<file path="src/rtl/wb_multi_commit.sv">
// wb_multi_commit: round-robin writeback commit with trap/flush sequencing; ports: wb_* per-source requests in, rf_* register write, retire_o, trap_*, flush_o out
module wb_multi_commit #(
  parameter int NUM_PORTS    = 3,
  parameter int DATA_W       = 32,
  parameter int RF_ADDR_W    = 5,
  parameter int CAUSE_W      = 4,
  parameter int FLUSH_CYCLES = 2
) (
  input  logic                           clk_i,
  input  logic                           rst_i,
  input  logic [NUM_PORTS-1:0]           wb_valid_i,
  output logic [NUM_PORTS-1:0]           wb_ready_o,
  input  logic [NUM_PORTS-1:0]           wb_rd_we_i,
  input  logic [NUM_PORTS*RF_ADDR_W-1:0] wb_rd_addr_i,
  input  logic [NUM_PORTS*DATA_W-1:0]    wb_rd_data_i,
  input  logic [NUM_PORTS*DATA_W-1:0]    wb_pc_i,
  input  logic [NUM_PORTS-1:0]           wb_exc_i,
  input  logic [NUM_PORTS*CAUSE_W-1:0]   wb_cause_i,
  output logic                           rf_we_o,
  output logic [RF_ADDR_W-1:0]           rf_waddr_o,
  output logic [DATA_W-1:0]              rf_wdata_o,
  output logic                           retire_o,
  output logic                           trap_o,
  output logic [CAUSE_W-1:0]             trap_cause_o,
  output logic [DATA_W-1:0]              trap_pc_o,
  output logic                           flush_o
);
  localparam int PW = NUM_PORTS > 1 ? $clog2(NUM_PORTS) : 1;
  typedef enum logic [1:0] {RUN, TRAP, FLUSH} state_e;
  state_e state_q, state_d;
  logic [PW-1:0] ptr_q, ptr_d, sel;
  logic [PW:0] k;
  logic [3:0] cnt_q, cnt_d;
  logic found, grant, p_exc, wr;
  logic [RF_ADDR_W-1:0] p_addr, rf_waddr_q, rf_waddr_d;
  logic [DATA_W-1:0] p_data, rf_wdata_q, rf_wdata_d, tpc_q, tpc_d;
  logic [CAUSE_W-1:0] cause_q, cause_d;
  logic rf_we_q, rf_we_d, retire_q, retire_d, trap_q, trap_d;
  always_comb begin
    found = 1'b0;
    sel = '0;
    k = '0;
    for (int i = 0; i < NUM_PORTS; i++) begin
      k = {1'b0, ptr_q} + (PW+1)'(i);
      k = k >= (PW+1)'(NUM_PORTS) ? k - (PW+1)'(NUM_PORTS) : k;
      if (!found && wb_valid_i[k[PW-1:0]]) begin
        found = 1'b1;
        sel = k[PW-1:0];
      end
    end
    grant = found && state_q == RUN && !rst_i;
    wb_ready_o = '0;
    wb_ready_o[sel] = grant;
    p_exc = wb_exc_i[sel];
    p_addr = wb_rd_addr_i[sel*RF_ADDR_W +: RF_ADDR_W];
    p_data = wb_rd_data_i[sel*DATA_W +: DATA_W];
    wr = grant && !p_exc && wb_rd_we_i[sel] && p_addr != '0;
    rf_we_d = wr;
    rf_waddr_d = wr ? p_addr : '0;
    rf_wdata_d = wr ? p_data : '0;
    retire_d = grant && !p_exc;
    trap_d = grant && p_exc;
    cause_d = trap_d ? wb_cause_i[sel*CAUSE_W +: CAUSE_W] : '0;
    tpc_d = trap_d ? wb_pc_i[sel*DATA_W +: DATA_W] : '0;
    ptr_d = grant ? (sel == PW'(NUM_PORTS-1) ? '0 : sel + 1'b1) : ptr_q;
    state_d = state_q;
    cnt_d = cnt_q;
    if (trap_d) state_d = TRAP;
    else if (state_q == TRAP) begin
      state_d = FLUSH;
      cnt_d = 4'(FLUSH_CYCLES - 1);
    end else if (state_q == FLUSH) begin
      state_d = cnt_q == '0 ? RUN : FLUSH;
      cnt_d = cnt_q == '0 ? '0 : cnt_q - 1'b1;
    end
  end
  always_ff @(posedge clk_i) begin
    if (rst_i) begin
      state_q <= RUN;
      ptr_q <= '0;
      cnt_q <= '0;
      rf_we_q <= 1'b0;
      rf_waddr_q <= '0;
      rf_wdata_q <= '0;
      retire_q <= 1'b0;
      trap_q <= 1'b0;
      cause_q <= '0;
      tpc_q <= '0;
    end else begin
      state_q <= state_d;
      ptr_q <= ptr_d;
      cnt_q <= cnt_d;
      rf_we_q <= rf_we_d;
      rf_waddr_q <= rf_waddr_d;
      rf_wdata_q <= rf_wdata_d;
      retire_q <= retire_d;
      trap_q <= trap_d;
      cause_q <= cause_d;
      tpc_q <= tpc_d;
    end
  end
  assign rf_we_o = rf_we_q;
  assign rf_waddr_o = rf_waddr_q;
  assign rf_wdata_o = rf_wdata_q;
  assign retire_o = retire_q;
  assign trap_o = trap_q;
  assign trap_cause_o = cause_q;
  assign trap_pc_o = tpc_q;
  assign flush_o = state_q != RUN;
endmodule
</file>
<file path="config.mk">
export PLATFORM = asap7
export DESIGN_NAME = wb_multi_commit
export DESIGN_NICKNAME = d
export VERILOG_FILES = /design/src/rtl/wb_multi_commit.sv
export SDC_FILE = /design/constraint.sdc
export NUM_CORES = 1
export LEC_CHECK = 0
export BUFFER_PORTS_ARGS = -buffer_cell BUFx2_ASAP7_75t_R
export CAP_MARGIN = 20
export CORE_MARGIN = 1
export CORE_UTILIZATION = 47
export CORNER = WC
export CTS_BUF_LIST = BUFx16f_ASAP7_75t_R
export CTS_CLUSTER_DIAMETER = 20
export DETAILED_ROUTE_END_ITERATION = 8
export HOLD_SLACK_MARGIN = 15.0
export PLACE_DENSITY = 0.79
export SLEW_MARGIN = 20
export SYNTH_ARGS = -nofsm -noshare
export SYNTH_HDL_FRONTEND = slang
export SYNTH_SLANG_ARGS = --single-unit
</file>
<file path="constraint.sdc">
# times in ps, capacitances in fF
create_clock -name clk_i -period 610 [get_ports clk_i]
set_input_delay 0 -clock clk_i [delete_from_list [all_inputs] [get_ports clk_i]]
set_output_delay 0 -clock clk_i [all_outputs]
set_load 1 [all_outputs]
</file>
==> impl_metrics.tcl, run 1 <==
set metrics [dict create \
    finalSetupViolCount 0 \
    clk_pin_slew_ps 16 \
    finalPower_uw 444.1 \
    cts-htree-levels 3 \
    irDropWorstVdd_mv 1.695 \
    die_w_um 14.50 \
    fillers 804 \
    path_class "flop to flop" \
    clockBufferDepth 2 \
    m3_length_um 913 \
    internal-power_uw 326.4 \
    fin_crit_sh_pct 88.17 \
    critPathLaunchType "flop" \
    final_common_cell "BUFx2" \
    drt-m2-wl_um 657 \
    yosysWarnings 1 \
    final_cell_mix "432 x BUFx2, 155 x AND2x2, 88 x INVx1, 84 x DFFHQNx1, 70 x OR3x1" \
    viasPerCell 6.296 \
    synth_cell_types 34 \
    rsz0062_at_grt "no" \
    syn_area_um2 73.41 \
    routed_wl_um 2121 \
    route.detailed.wl_per_inst_um 1.916 \
    cts_tree "done" \
    synth_compound_area_share_pct 12.47 \
    synthAdderAreaFrac_pct 0.1787 \
    dr_total_vias 6970 \
    multiInputGateArea_um2 37.66 \
    crit_path_max_fanout 33 \
    wl_m4_um 289 \
    hpwl_um 1527 \
    grtUsagem4_pct 4.470 \
    syn_nets 879 \
    power_density_nw_per_um2 4264 \
    p_seq_share_pct 34.8 \
    synthFlopType "DFFHQNx1" \
    finalHoldViolCount 0 \
    critPathBufInv 1 \
    yosys.area_share.simple_pct 38.59 \
    core-area_um2 150.9 \
    arrival_ps 596 \
    dr.pass1.iters 3 \
    slew_viol_final 0 \
    leakagePower_uw 1.421 \
    cts_root_buffer "BUFx16f" \
    finalSetupTns_ps 0 \
    numCtsBuffers 9 \
    dp_cells 978 \
    worstPathCellList "OR3x1 -> AO21x2 -> OA22x2 -> OR5x1 -> BUFx3 -> AND2x4" \
    drt_iter0_drc 131 \
    synthCells 649 \
    cpMaxStageDelayCell "DFFHQNx1" \
    port_buffers 309 \
    final-seq-area_um2 24.49 \
    hp-class "primary input to flop" \
    clock_latency_ps 65 \
    io_pins 310 \
    ctsResizeCount 0 \
    die-height_um 14.50 \
    drcViolationCount 0 \
    nets 1242 \
    final_cells 1107 \
    tightest_slew_ps 202.8 \
    swShare_pct 26.19 \
    fin_crit_ps 537.9 \
    dieArea_um2 210.2 \
    grt_usage_pct 12.04 \
    grt_pass1_vias 6720 \
    synth_xor_area_share_pct 0 \
    clock.fmax_mhz 1859 \
    critical-path-top-delay-family "simple AND/OR/NAND/NOR gates" \
    grt_busiest_layer "M2" \
    gp_congestion 0.5765 \
    crit_path_end_kind "flop" \
    p_comb_share_pct 33.2 \
    areaGrowthSynthToFinish_pct 41.89 \
    drive_gt1_share_pct 71.68 \
    ant_nets 0 \
    grtUsagem2_pct 23.99 \
    grt_overflow 0 \
    skew_ps 4.842 \
    num_antenna_cells 0 \
    drv_cap 0 \
    syn_avg_cell_area_um2 0.1131 \
    rows 45 \
    cp.required_ps 668 \
    synth_comb_area_leader "simple AND/OR/NAND/NOR gates" \
    max_stage_delay_ps 119 \
    p_clk_share_pct 32.0 \
    outcome "finished clean" \
    whs_ps 22.60 \
    grt_max_degree 49 \
    p_sw_uw 116.3 \
    seq_area_frac_synth_pct 33.37 \
    slew_headroom_pct 36.63 \
    ys_seq_elements 84 \
    clock-sinks 84 \
    grt_use_m3_pct 22.35 \
    grt_pass1_wl_um 3211 \
    async_flop_share_pct 0 \
    start_util_pct 48.65 \
]
==> logic make-up after synthesis <==
group	Yosys count
adder cells (fa/ha/maj)	1
buffers and inverters	174
flip-flops	84
AND/OR/NAND/NOR	311
AO/OA/AOI/OAI	79
==> power by group through the flow <==
| stage | sequential, µW | combinational [µW] | clock, µW |
|---|---|---|---|
| after floorplan | 157 | 110 | 0 |
| after global placement | 158 | 136 | 0 |
| after detailed placement | 158 | 137 | 0 |
| after CTS | 155 | 147 | 143 |
| after global routing | 155 | 154 | 148 |
| final | 155 | 147 | 142 |
==> per-stage QoR <==
step | cell area, µm² | setup slack, ps | utilization, %
after floorplan | 73.41 | 130.2 | -
after global placement | 92.35 | 81.57 | 61.20
after detailed placement | 92.35 | 78.01 | 61.20
after CTS | 104.2 | 72.84 | 69.02
after global routing | 104.2 | 51.98 | 69.02
final | 104.2 | 72.13 | 69.02
==> tightest hold or removal path, delay by kind of cell <==
kind | cells | cell delay (ps)
compound gates | 2 | 52
buf+inv | 1 | 21
simple gates | 1 | 32
==> layout make-up <==
class,instances,area share (%)
flip-flops and latches,84,23.52
well taps,90,2.520
clock inverters,6,0.3499
repair buffers,436,30.57
multi-input cells,391,36.16
inverters,90,3.807
clock buffers,10,3.079
==> timing repair <==
action | in CTS | in global routing
setup buffers | 0 | 0
hold endpoints to repair | 80 | 0
hold buffers | 113 | 0
==> registers in the layout (all words and copies together), names as in the netlist <==
| signal | cells |
|---|---|
| cnt_q | 4 |
| rf_we_o | 1 |
| state_q | 2 |
| retire_o | 1 |
| rf_wdata_o | 32 |
| trap_pc_o | 32 |
| rf_waddr_o | 5 |
| trap_o | 1 |
| trap_cause_o | 4 |
| ptr_q | 2 |
==> cells in the mapped netlist, drive strengths merged (4+ instances only) <==
cell,count,area (µm²)
OR3,70,6.124
NAND2,4,0.4082
AND4,33,3.791
INV,90,3.966
DFFHQN,84,24.49
OA21,7,0.7144
OA211,38,4.432
BUF,84,7.334
AND3,6,0.5395
OR2,32,2.799
AND2,156,13.71
AO21,17,1.487
NOR2,6,0.5249
OA22,5,0.7290
==> routing by layer <==
layer	share of wire, %	vias to the layer above
M7	0	-
M6	0	0
M5	12	0
M4	14	208
M3	43	607
M2	31	3367
M1	-	2788
==> path summary, 6_finish.rpt <==
check                                 start  endpoint  slack, ps  depth (start not counted)
worst max register to register     ptr_q[0]   rf_we_o         72                          6
worst max-delay path               ptr_q[0]   rf_we_o         72                          6
worst min register to register     cnt_q[3]  cnt_q[3]         96                          2
worst min-delay path            wb_exc_i[0]  retire_o         23                          4
Note: power is estimated with default switching activity, not from simulation.
==> inputs of run 2 (changes only) <==
Settings changed: MAX_ROUTING_LAYER set to M5.
==> run 2 against run 1 <==
Effect of this change:
- global-route usage rose by 3.3 points
- fmax hardly changed
- final cell count about the same
- cell area hardly changed
- largest cell class unchanged
- sequential share of layout area about the same
- non-clock buffer count stayed put
- critical path type unchanged
==> impl_metrics.tcl, run 2 (synthesis gave the netlist of run 1 again) <==
set metrics [dict create \
    port_buffers 309 \
    cp.required_ps 671 \
    ant_nets 0 \
    grt_usage_pct 15.30 \
    m3_length_um 916 \
    start_util_pct 48.65 \
    final_cell_mix "432 x BUFx2, 155 x AND2x2, 88 x INVx1, 84 x DFFHQNx1, 70 x OR3x1" \
    slew_headroom_pct 37.75 \
    skew_ps 4.130 \
    crit_path_max_fanout 33 \
    crit_path_end_kind "flop" \
    grt_pass1_wl_um 3176 \
    hpwl_um 1537 \
    drv_cap 0 \
    core-area_um2 150.9 \
    cts_root_buffer "BUFx16f" \
    clock_latency_ps 64 \
    ctsHoldBuffers 113 \
    hp-class "primary input to flop" \
    cts-htree-levels 3 \
    die-height_um 14.50 \
    cts_setup_buffers 0 \
    rsz0062_at_grt "no" \
    num_antenna_cells 0 \
    grt_overflow 0 \
    route.detailed.wl_per_inst_um 1.897 \
    gp_congestion 0.6354 \
    cts_tree "done" \
    drive_gt1_share_pct 71.65 \
    dr.pass1.iters 4 \
    slew_viol_final 0 \
    grt_pass1_vias 6567 \
    clk_pin_slew_ps 16 \
    wl_m4_um 255 \
    arrival_ps 598 \
    highest_layer "M5" \
    grt_max_degree 49 \
    routed_wl_um 2098 \
    numCtsBuffers 9 \
    drt-m2-wl_um 684 \
    power_density_nw_per_um2 4264 \
    ctsResizeCount 0 \
    die_w_um 14.50 \
    io_pins 310 \
    areaGrowthSynthToFinish_pct 41.83 \
    clockBufferDepth 2 \
    tightest_slew_ps 199.2 \
    finalSetupViolCount 0 \
    r2r_cells 6 \
    min_path_cells 4 \
    fin_crit_sh_pct 88.15 \
    finalSetupTns_ps 0 \
    dr_total_vias 6999 \
    placed_area_um2 92.35 \
    fin_crit_ps 537.7 \
    nets 1242 \
    drt_iter0_drc 111 \
    outcome "finished clean" \
    dieArea_um2 210.2 \
    critPathLaunchType "flop" \
    irDropWorstVdd_mv 1.719 \
    leakagePower_uw 1.420 \
    clock-sinks 84 \
    path_class "flop to flop" \
    drcViolationCount 0 \
    dp_cells 978 \
    clock.fmax_mhz 1860 \
    finalHoldViolCount 0 \
    final_cells 1106 \
    design_area_um2 104.1 \
    viasPerCell 6.328 \
    final_common_cell "BUFx2" \
    rows 45 \
]
[run 2: cell count changes in the layout (fill, tap and decap cells not counted), sizes merged]
cell  previous run  this run
INV             96        95
[run 2: report_power, final]
part           switching (µW)  internal, µW  total, µW
registers                4.74           150        155
logic                    59.1          86.9        147
clock network            52.4          89.7        142
total                     116           326        444
[run 2: layout make-up]
class / instances / area, µm²
Clock buffer: 10 / 3.208
Fill cell: 805 / 46.79
Sequential cell: 84 / 24.49
Inverter: 90 / 3.966
Tap cell: 90 / 2.624
Timing Repair Buffer: 436 / 31.84
Multi-Input combinational cell: 391 / 37.66
Clock inverter: 5 / 0.3208
[run 2: final timing paths]
path | startpoint | end | slack (ps)
worst max-delay path | ptr_q[0] | rf_we_o | 72
worst min-delay path | wb_exc_i[0] | retire_o | 22
worst max register to register | ptr_q[0] | rf_we_o | 72
worst min register to register | cnt_q[3] | cnt_q[3] | 103
[run 2: metal layers]
layer / vias to the layer above / global-route usage, %
M7: - / -
M3: 586 / 22.18
M4: 218 / 3.489
M1: 2787 / -
M5: 0 / 8.075
M6: 0 / -
M2: 3408 / 24.22
[run 2: critical path, stage by stage (launching register included)]
cell	delay, ps
DFFHQNx1	119
OR3x1	65
AO21x2	84
OA22x2	61
OR5x1	72
BUFx3	68
AND2x4	53
[run 2: stage by stage]
step                      worst slack (ps)  utilization, %  hold slack, ps  power, µW
after floorplan                      130.2               -           30.65      266.1
after global placement               81.96           61.20           36.62      293.9
after detailed placement             79.58           61.20           36.10      294.4
after CTS                            77.04           69.00           20.42      444.3
after global routing                 60.48           69.00           20.85      456.3
final                                72.29           69.00           21.60      443.9
==> inputs of run 3 (changes only) <==
Settings changed: ABC_AREA set to 1, PLACE_DENSITY 0.79 to 0.8.
==> run 3 against run 2 <==
Effect of this change:
- via count is 0.40% lower
- area after synthesis is 2.5% lower
- cell area is 5.4% higher
- clock power is 6% higher
- final cell count is 2.4% higher
- synthesized cell count is 8.8% lower
- fmax is 7.8% lower
- largest cell class unchanged
- global-route usage is 1.1 points higher
- sequential power is 35% higher
- critical path depth is 6 higher
- sequential cell count stayed put
- core utilization is 4.3 points higher
==> impl_metrics.tcl, run 3 <==
set metrics [dict create \
    outcome "finished clean" \
    fillers 734 \
    rsz0062_at_grt "no" \
    grt_overflow 0 \
    synthAdderAreaFrac_pct 0 \
    fin_crit_ps 583.3 \
    clock-sinks 84 \
    skew_ps 5.051 \
    synth_top_area_share_pct 34.21 \
    drive_gt1_share_pct 66.83 \
    crit_path_end_kind "flop" \
    grt_pass1_vias 6788 \
    dr_total_vias 6971 \
    power_density_nw_per_um2 8261 \
    seq_area_frac_synth_pct 34.21 \
    tightest_slew_ps 191.0 \
    finalSetupTns_ps 0 \
    drv_cap 0 \
    ys_seq_elements 84 \
    cts-htree-levels 3 \
    syn_nets 822 \
    port_buffers 309 \
    final_common_cell "BUFx2" \
    route.detailed.wl_per_inst_um 1.903 \
    grt_pass1_wl_um 3342 \
    clock_latency_ps 66 \
    synth.most_common_cell "INVx1" \
    critPathLaunchType "flop" \
    slew_viol_final 0 \
    routed_wl_um 2156 \
    final_cell_mix "467 x BUFx2, 96 x INVx1, 83 x DFFHQNx1, 68 x OA21x2, 68 x OR2x2" \
    post-route-util_pct 73.34 \
    syn_area_um2 71.60 \
    grt_max_degree 60 \
    path_class "flop to flop" \
    clk_pin_slew_ps 16 \
    hp-class "primary input to flop" \
    dieArea_um2 205.7 \
    synth_top_area_cell "DFFHQNx1" \
    slew_headroom_pct 40.30 \
    wl_m4_um 272 \
    final-seq-area_um2 24.51 \
    num_antenna_cells 0 \
    clockBufferDepth 2 \
    core-area_um2 149.6 \
    synthCells 592 \
    synth_xor_area_share_pct 0.2240 \
    finalSetupViolCount 0 \
    irDropWorstVdd_mv 2.825 \
    die-height_um 14.34 \
    finalHoldViolCount 0 \
    io_pins 310 \
    crit_path_max_fanout 21 \
    numCtsBuffers 9 \
    synth_cell_types 33 \
    cts_tree "done" \
    start_util_pct 47.87 \
    fin_crit_sh_pct 95.63 \
    ant_nets 0 \
    m3_length_um 956 \
    synth_comb_area_leader "simple AND/OR/NAND/NOR gates" \
    ys_top_cells_by_area "DFFHQNx1 34%, OA21x2 9.7%, OR2x2 8.3%" \
    viasPerCell 6.153 \
    syn_avg_cell_area_um2 0.1209 \
    grt_usage_pct 16.43 \
    async_flop_share_pct 0 \
    areaGrowthSynthToFinish_pct 53.23 \
    hpwl_um 1544 \
    drt-m2-wl_um 735 \
    arrival_ps 629 \
    die_w_um 14.34 \
    drcViolationCount 0 \
    cp.required_ps 655 \
    yosysWarnings 1 \
    drt_iter0_drc 67 \
    dr.pass1.iters 4 \
    synth.top_cells.by_count "95 x INVx1, 84 x DFFHQNx1, 68 x OA21x2, 68 x OR2x2, 49 x AND2x2" \
    yosys.area_share.simple_pct 27.20 \
    multiInputGateArea_um2 38.86 \
    cts_root_buffer "BUFx16f" \
    synth_compound_area_share_pct 26.84 \
    nets 1269 \
    rows 45 \
    synthFlopType "DFFHQNx1" \
    clock.fmax_mhz 1714 \
    gp_congestion 0.6268 \
    leakagePower_uw 1.420 \
]
run 3: cell count changes after synthesis, moves of 11 or more:
cell / delta
BUFx3: -21
AND2x2: -106
AO21x1: -12
NAND2x1: +11
AOI22x1: +32
NOR2x1: +33
AO22x1: +36
OR3x1: -67
OR2x2: +36
AND4x2: -29
OA21x2: +61
BUFx2: -19
AOI21x1: +15
OA211x2: -37
run 3: path summary, 6_finish.rpt:
kind	from	end	slack, ps	cells after the start
hold / removal	wb_exc_i[0]	retire_o	18	5
setup reg to reg	ptr_q[0]	trap_pc_o[0]	27	12
hold reg to reg	cnt_q[2]	cnt_q[3]	91	1
setup / recovery	ptr_q[0]	trap_pc_o[0]	27	12
run 3: layer usage:
layer,GRT usage [%],part of all wire (%),vias up
M1,-,-,2791
M5,6.922,8.9,0
M3,23.68,44,569
M6,-,0,0
M4,4.625,13,198
M2,26.97,34,3413
M7,-,0,-
run 3: per-stage QoR:
stage	power, µW	area (µm²)	hold WS, ps	std cells	setup WS [ps]
detailed placement	702.9	94.68	28.88	965	0.05557
global route	938.4	109.7	19.39	1133	6.318
finish	906.3	109.7	18.36	1133	26.68
CTS	901.4	109.3	16.84	1129	4.570
floorplan	615.1	71.60	-8.678	592	59.08
global placement	701.7	94.68	29.42	965	5.060
run 3: critical path: stages (launching register included):
cell and delay [ps]:
DFFHQNx2 118, BUFx2 52, NOR3x1 25, NOR2x1 23, NAND2x1 27, NAND3x1 29
NAND3x2 35, BUFx6f 49, AOI21x1 20, AOI21x1 32, AND2x2 62, BUFx6f 49
AND2x2 36
run 3: cell type report:
cell class / count / share of cell area, %
Timing Repair Buffer: 478 / 32.28
Multi-Input combinational cell: 366 / 35.42
Clock inverter: 4 / 0.2126
Tap cell: 90 / 2.392
Inverter: 100 / 4.146
Sequential cell: 84 / 22.34
Clock buffer: 11 / 3.216
run 3: what timing repair did:
action / CTS / global route
setup endpoints to repair: 5 / 41
pin swaps: 0 / 1
hold buffers: 149 / 0
setup buffers: 0 / 4
endpoints found under the hold margin: 81 / 0
gates resized for setup: 2 / 5
run 3: kinds of logic after synthesis:
kind of cell / count (synthesis)
compound gates: 162
xor+xnor: 1
simple gates: 203
buf+inv: 142
flops: 84
run 3: where the power goes:
part	internal [µW]	total (µW)	switching, µW
clock	97.8	150	52.6
sequential	197	210	12.5
combinational	291	546	253
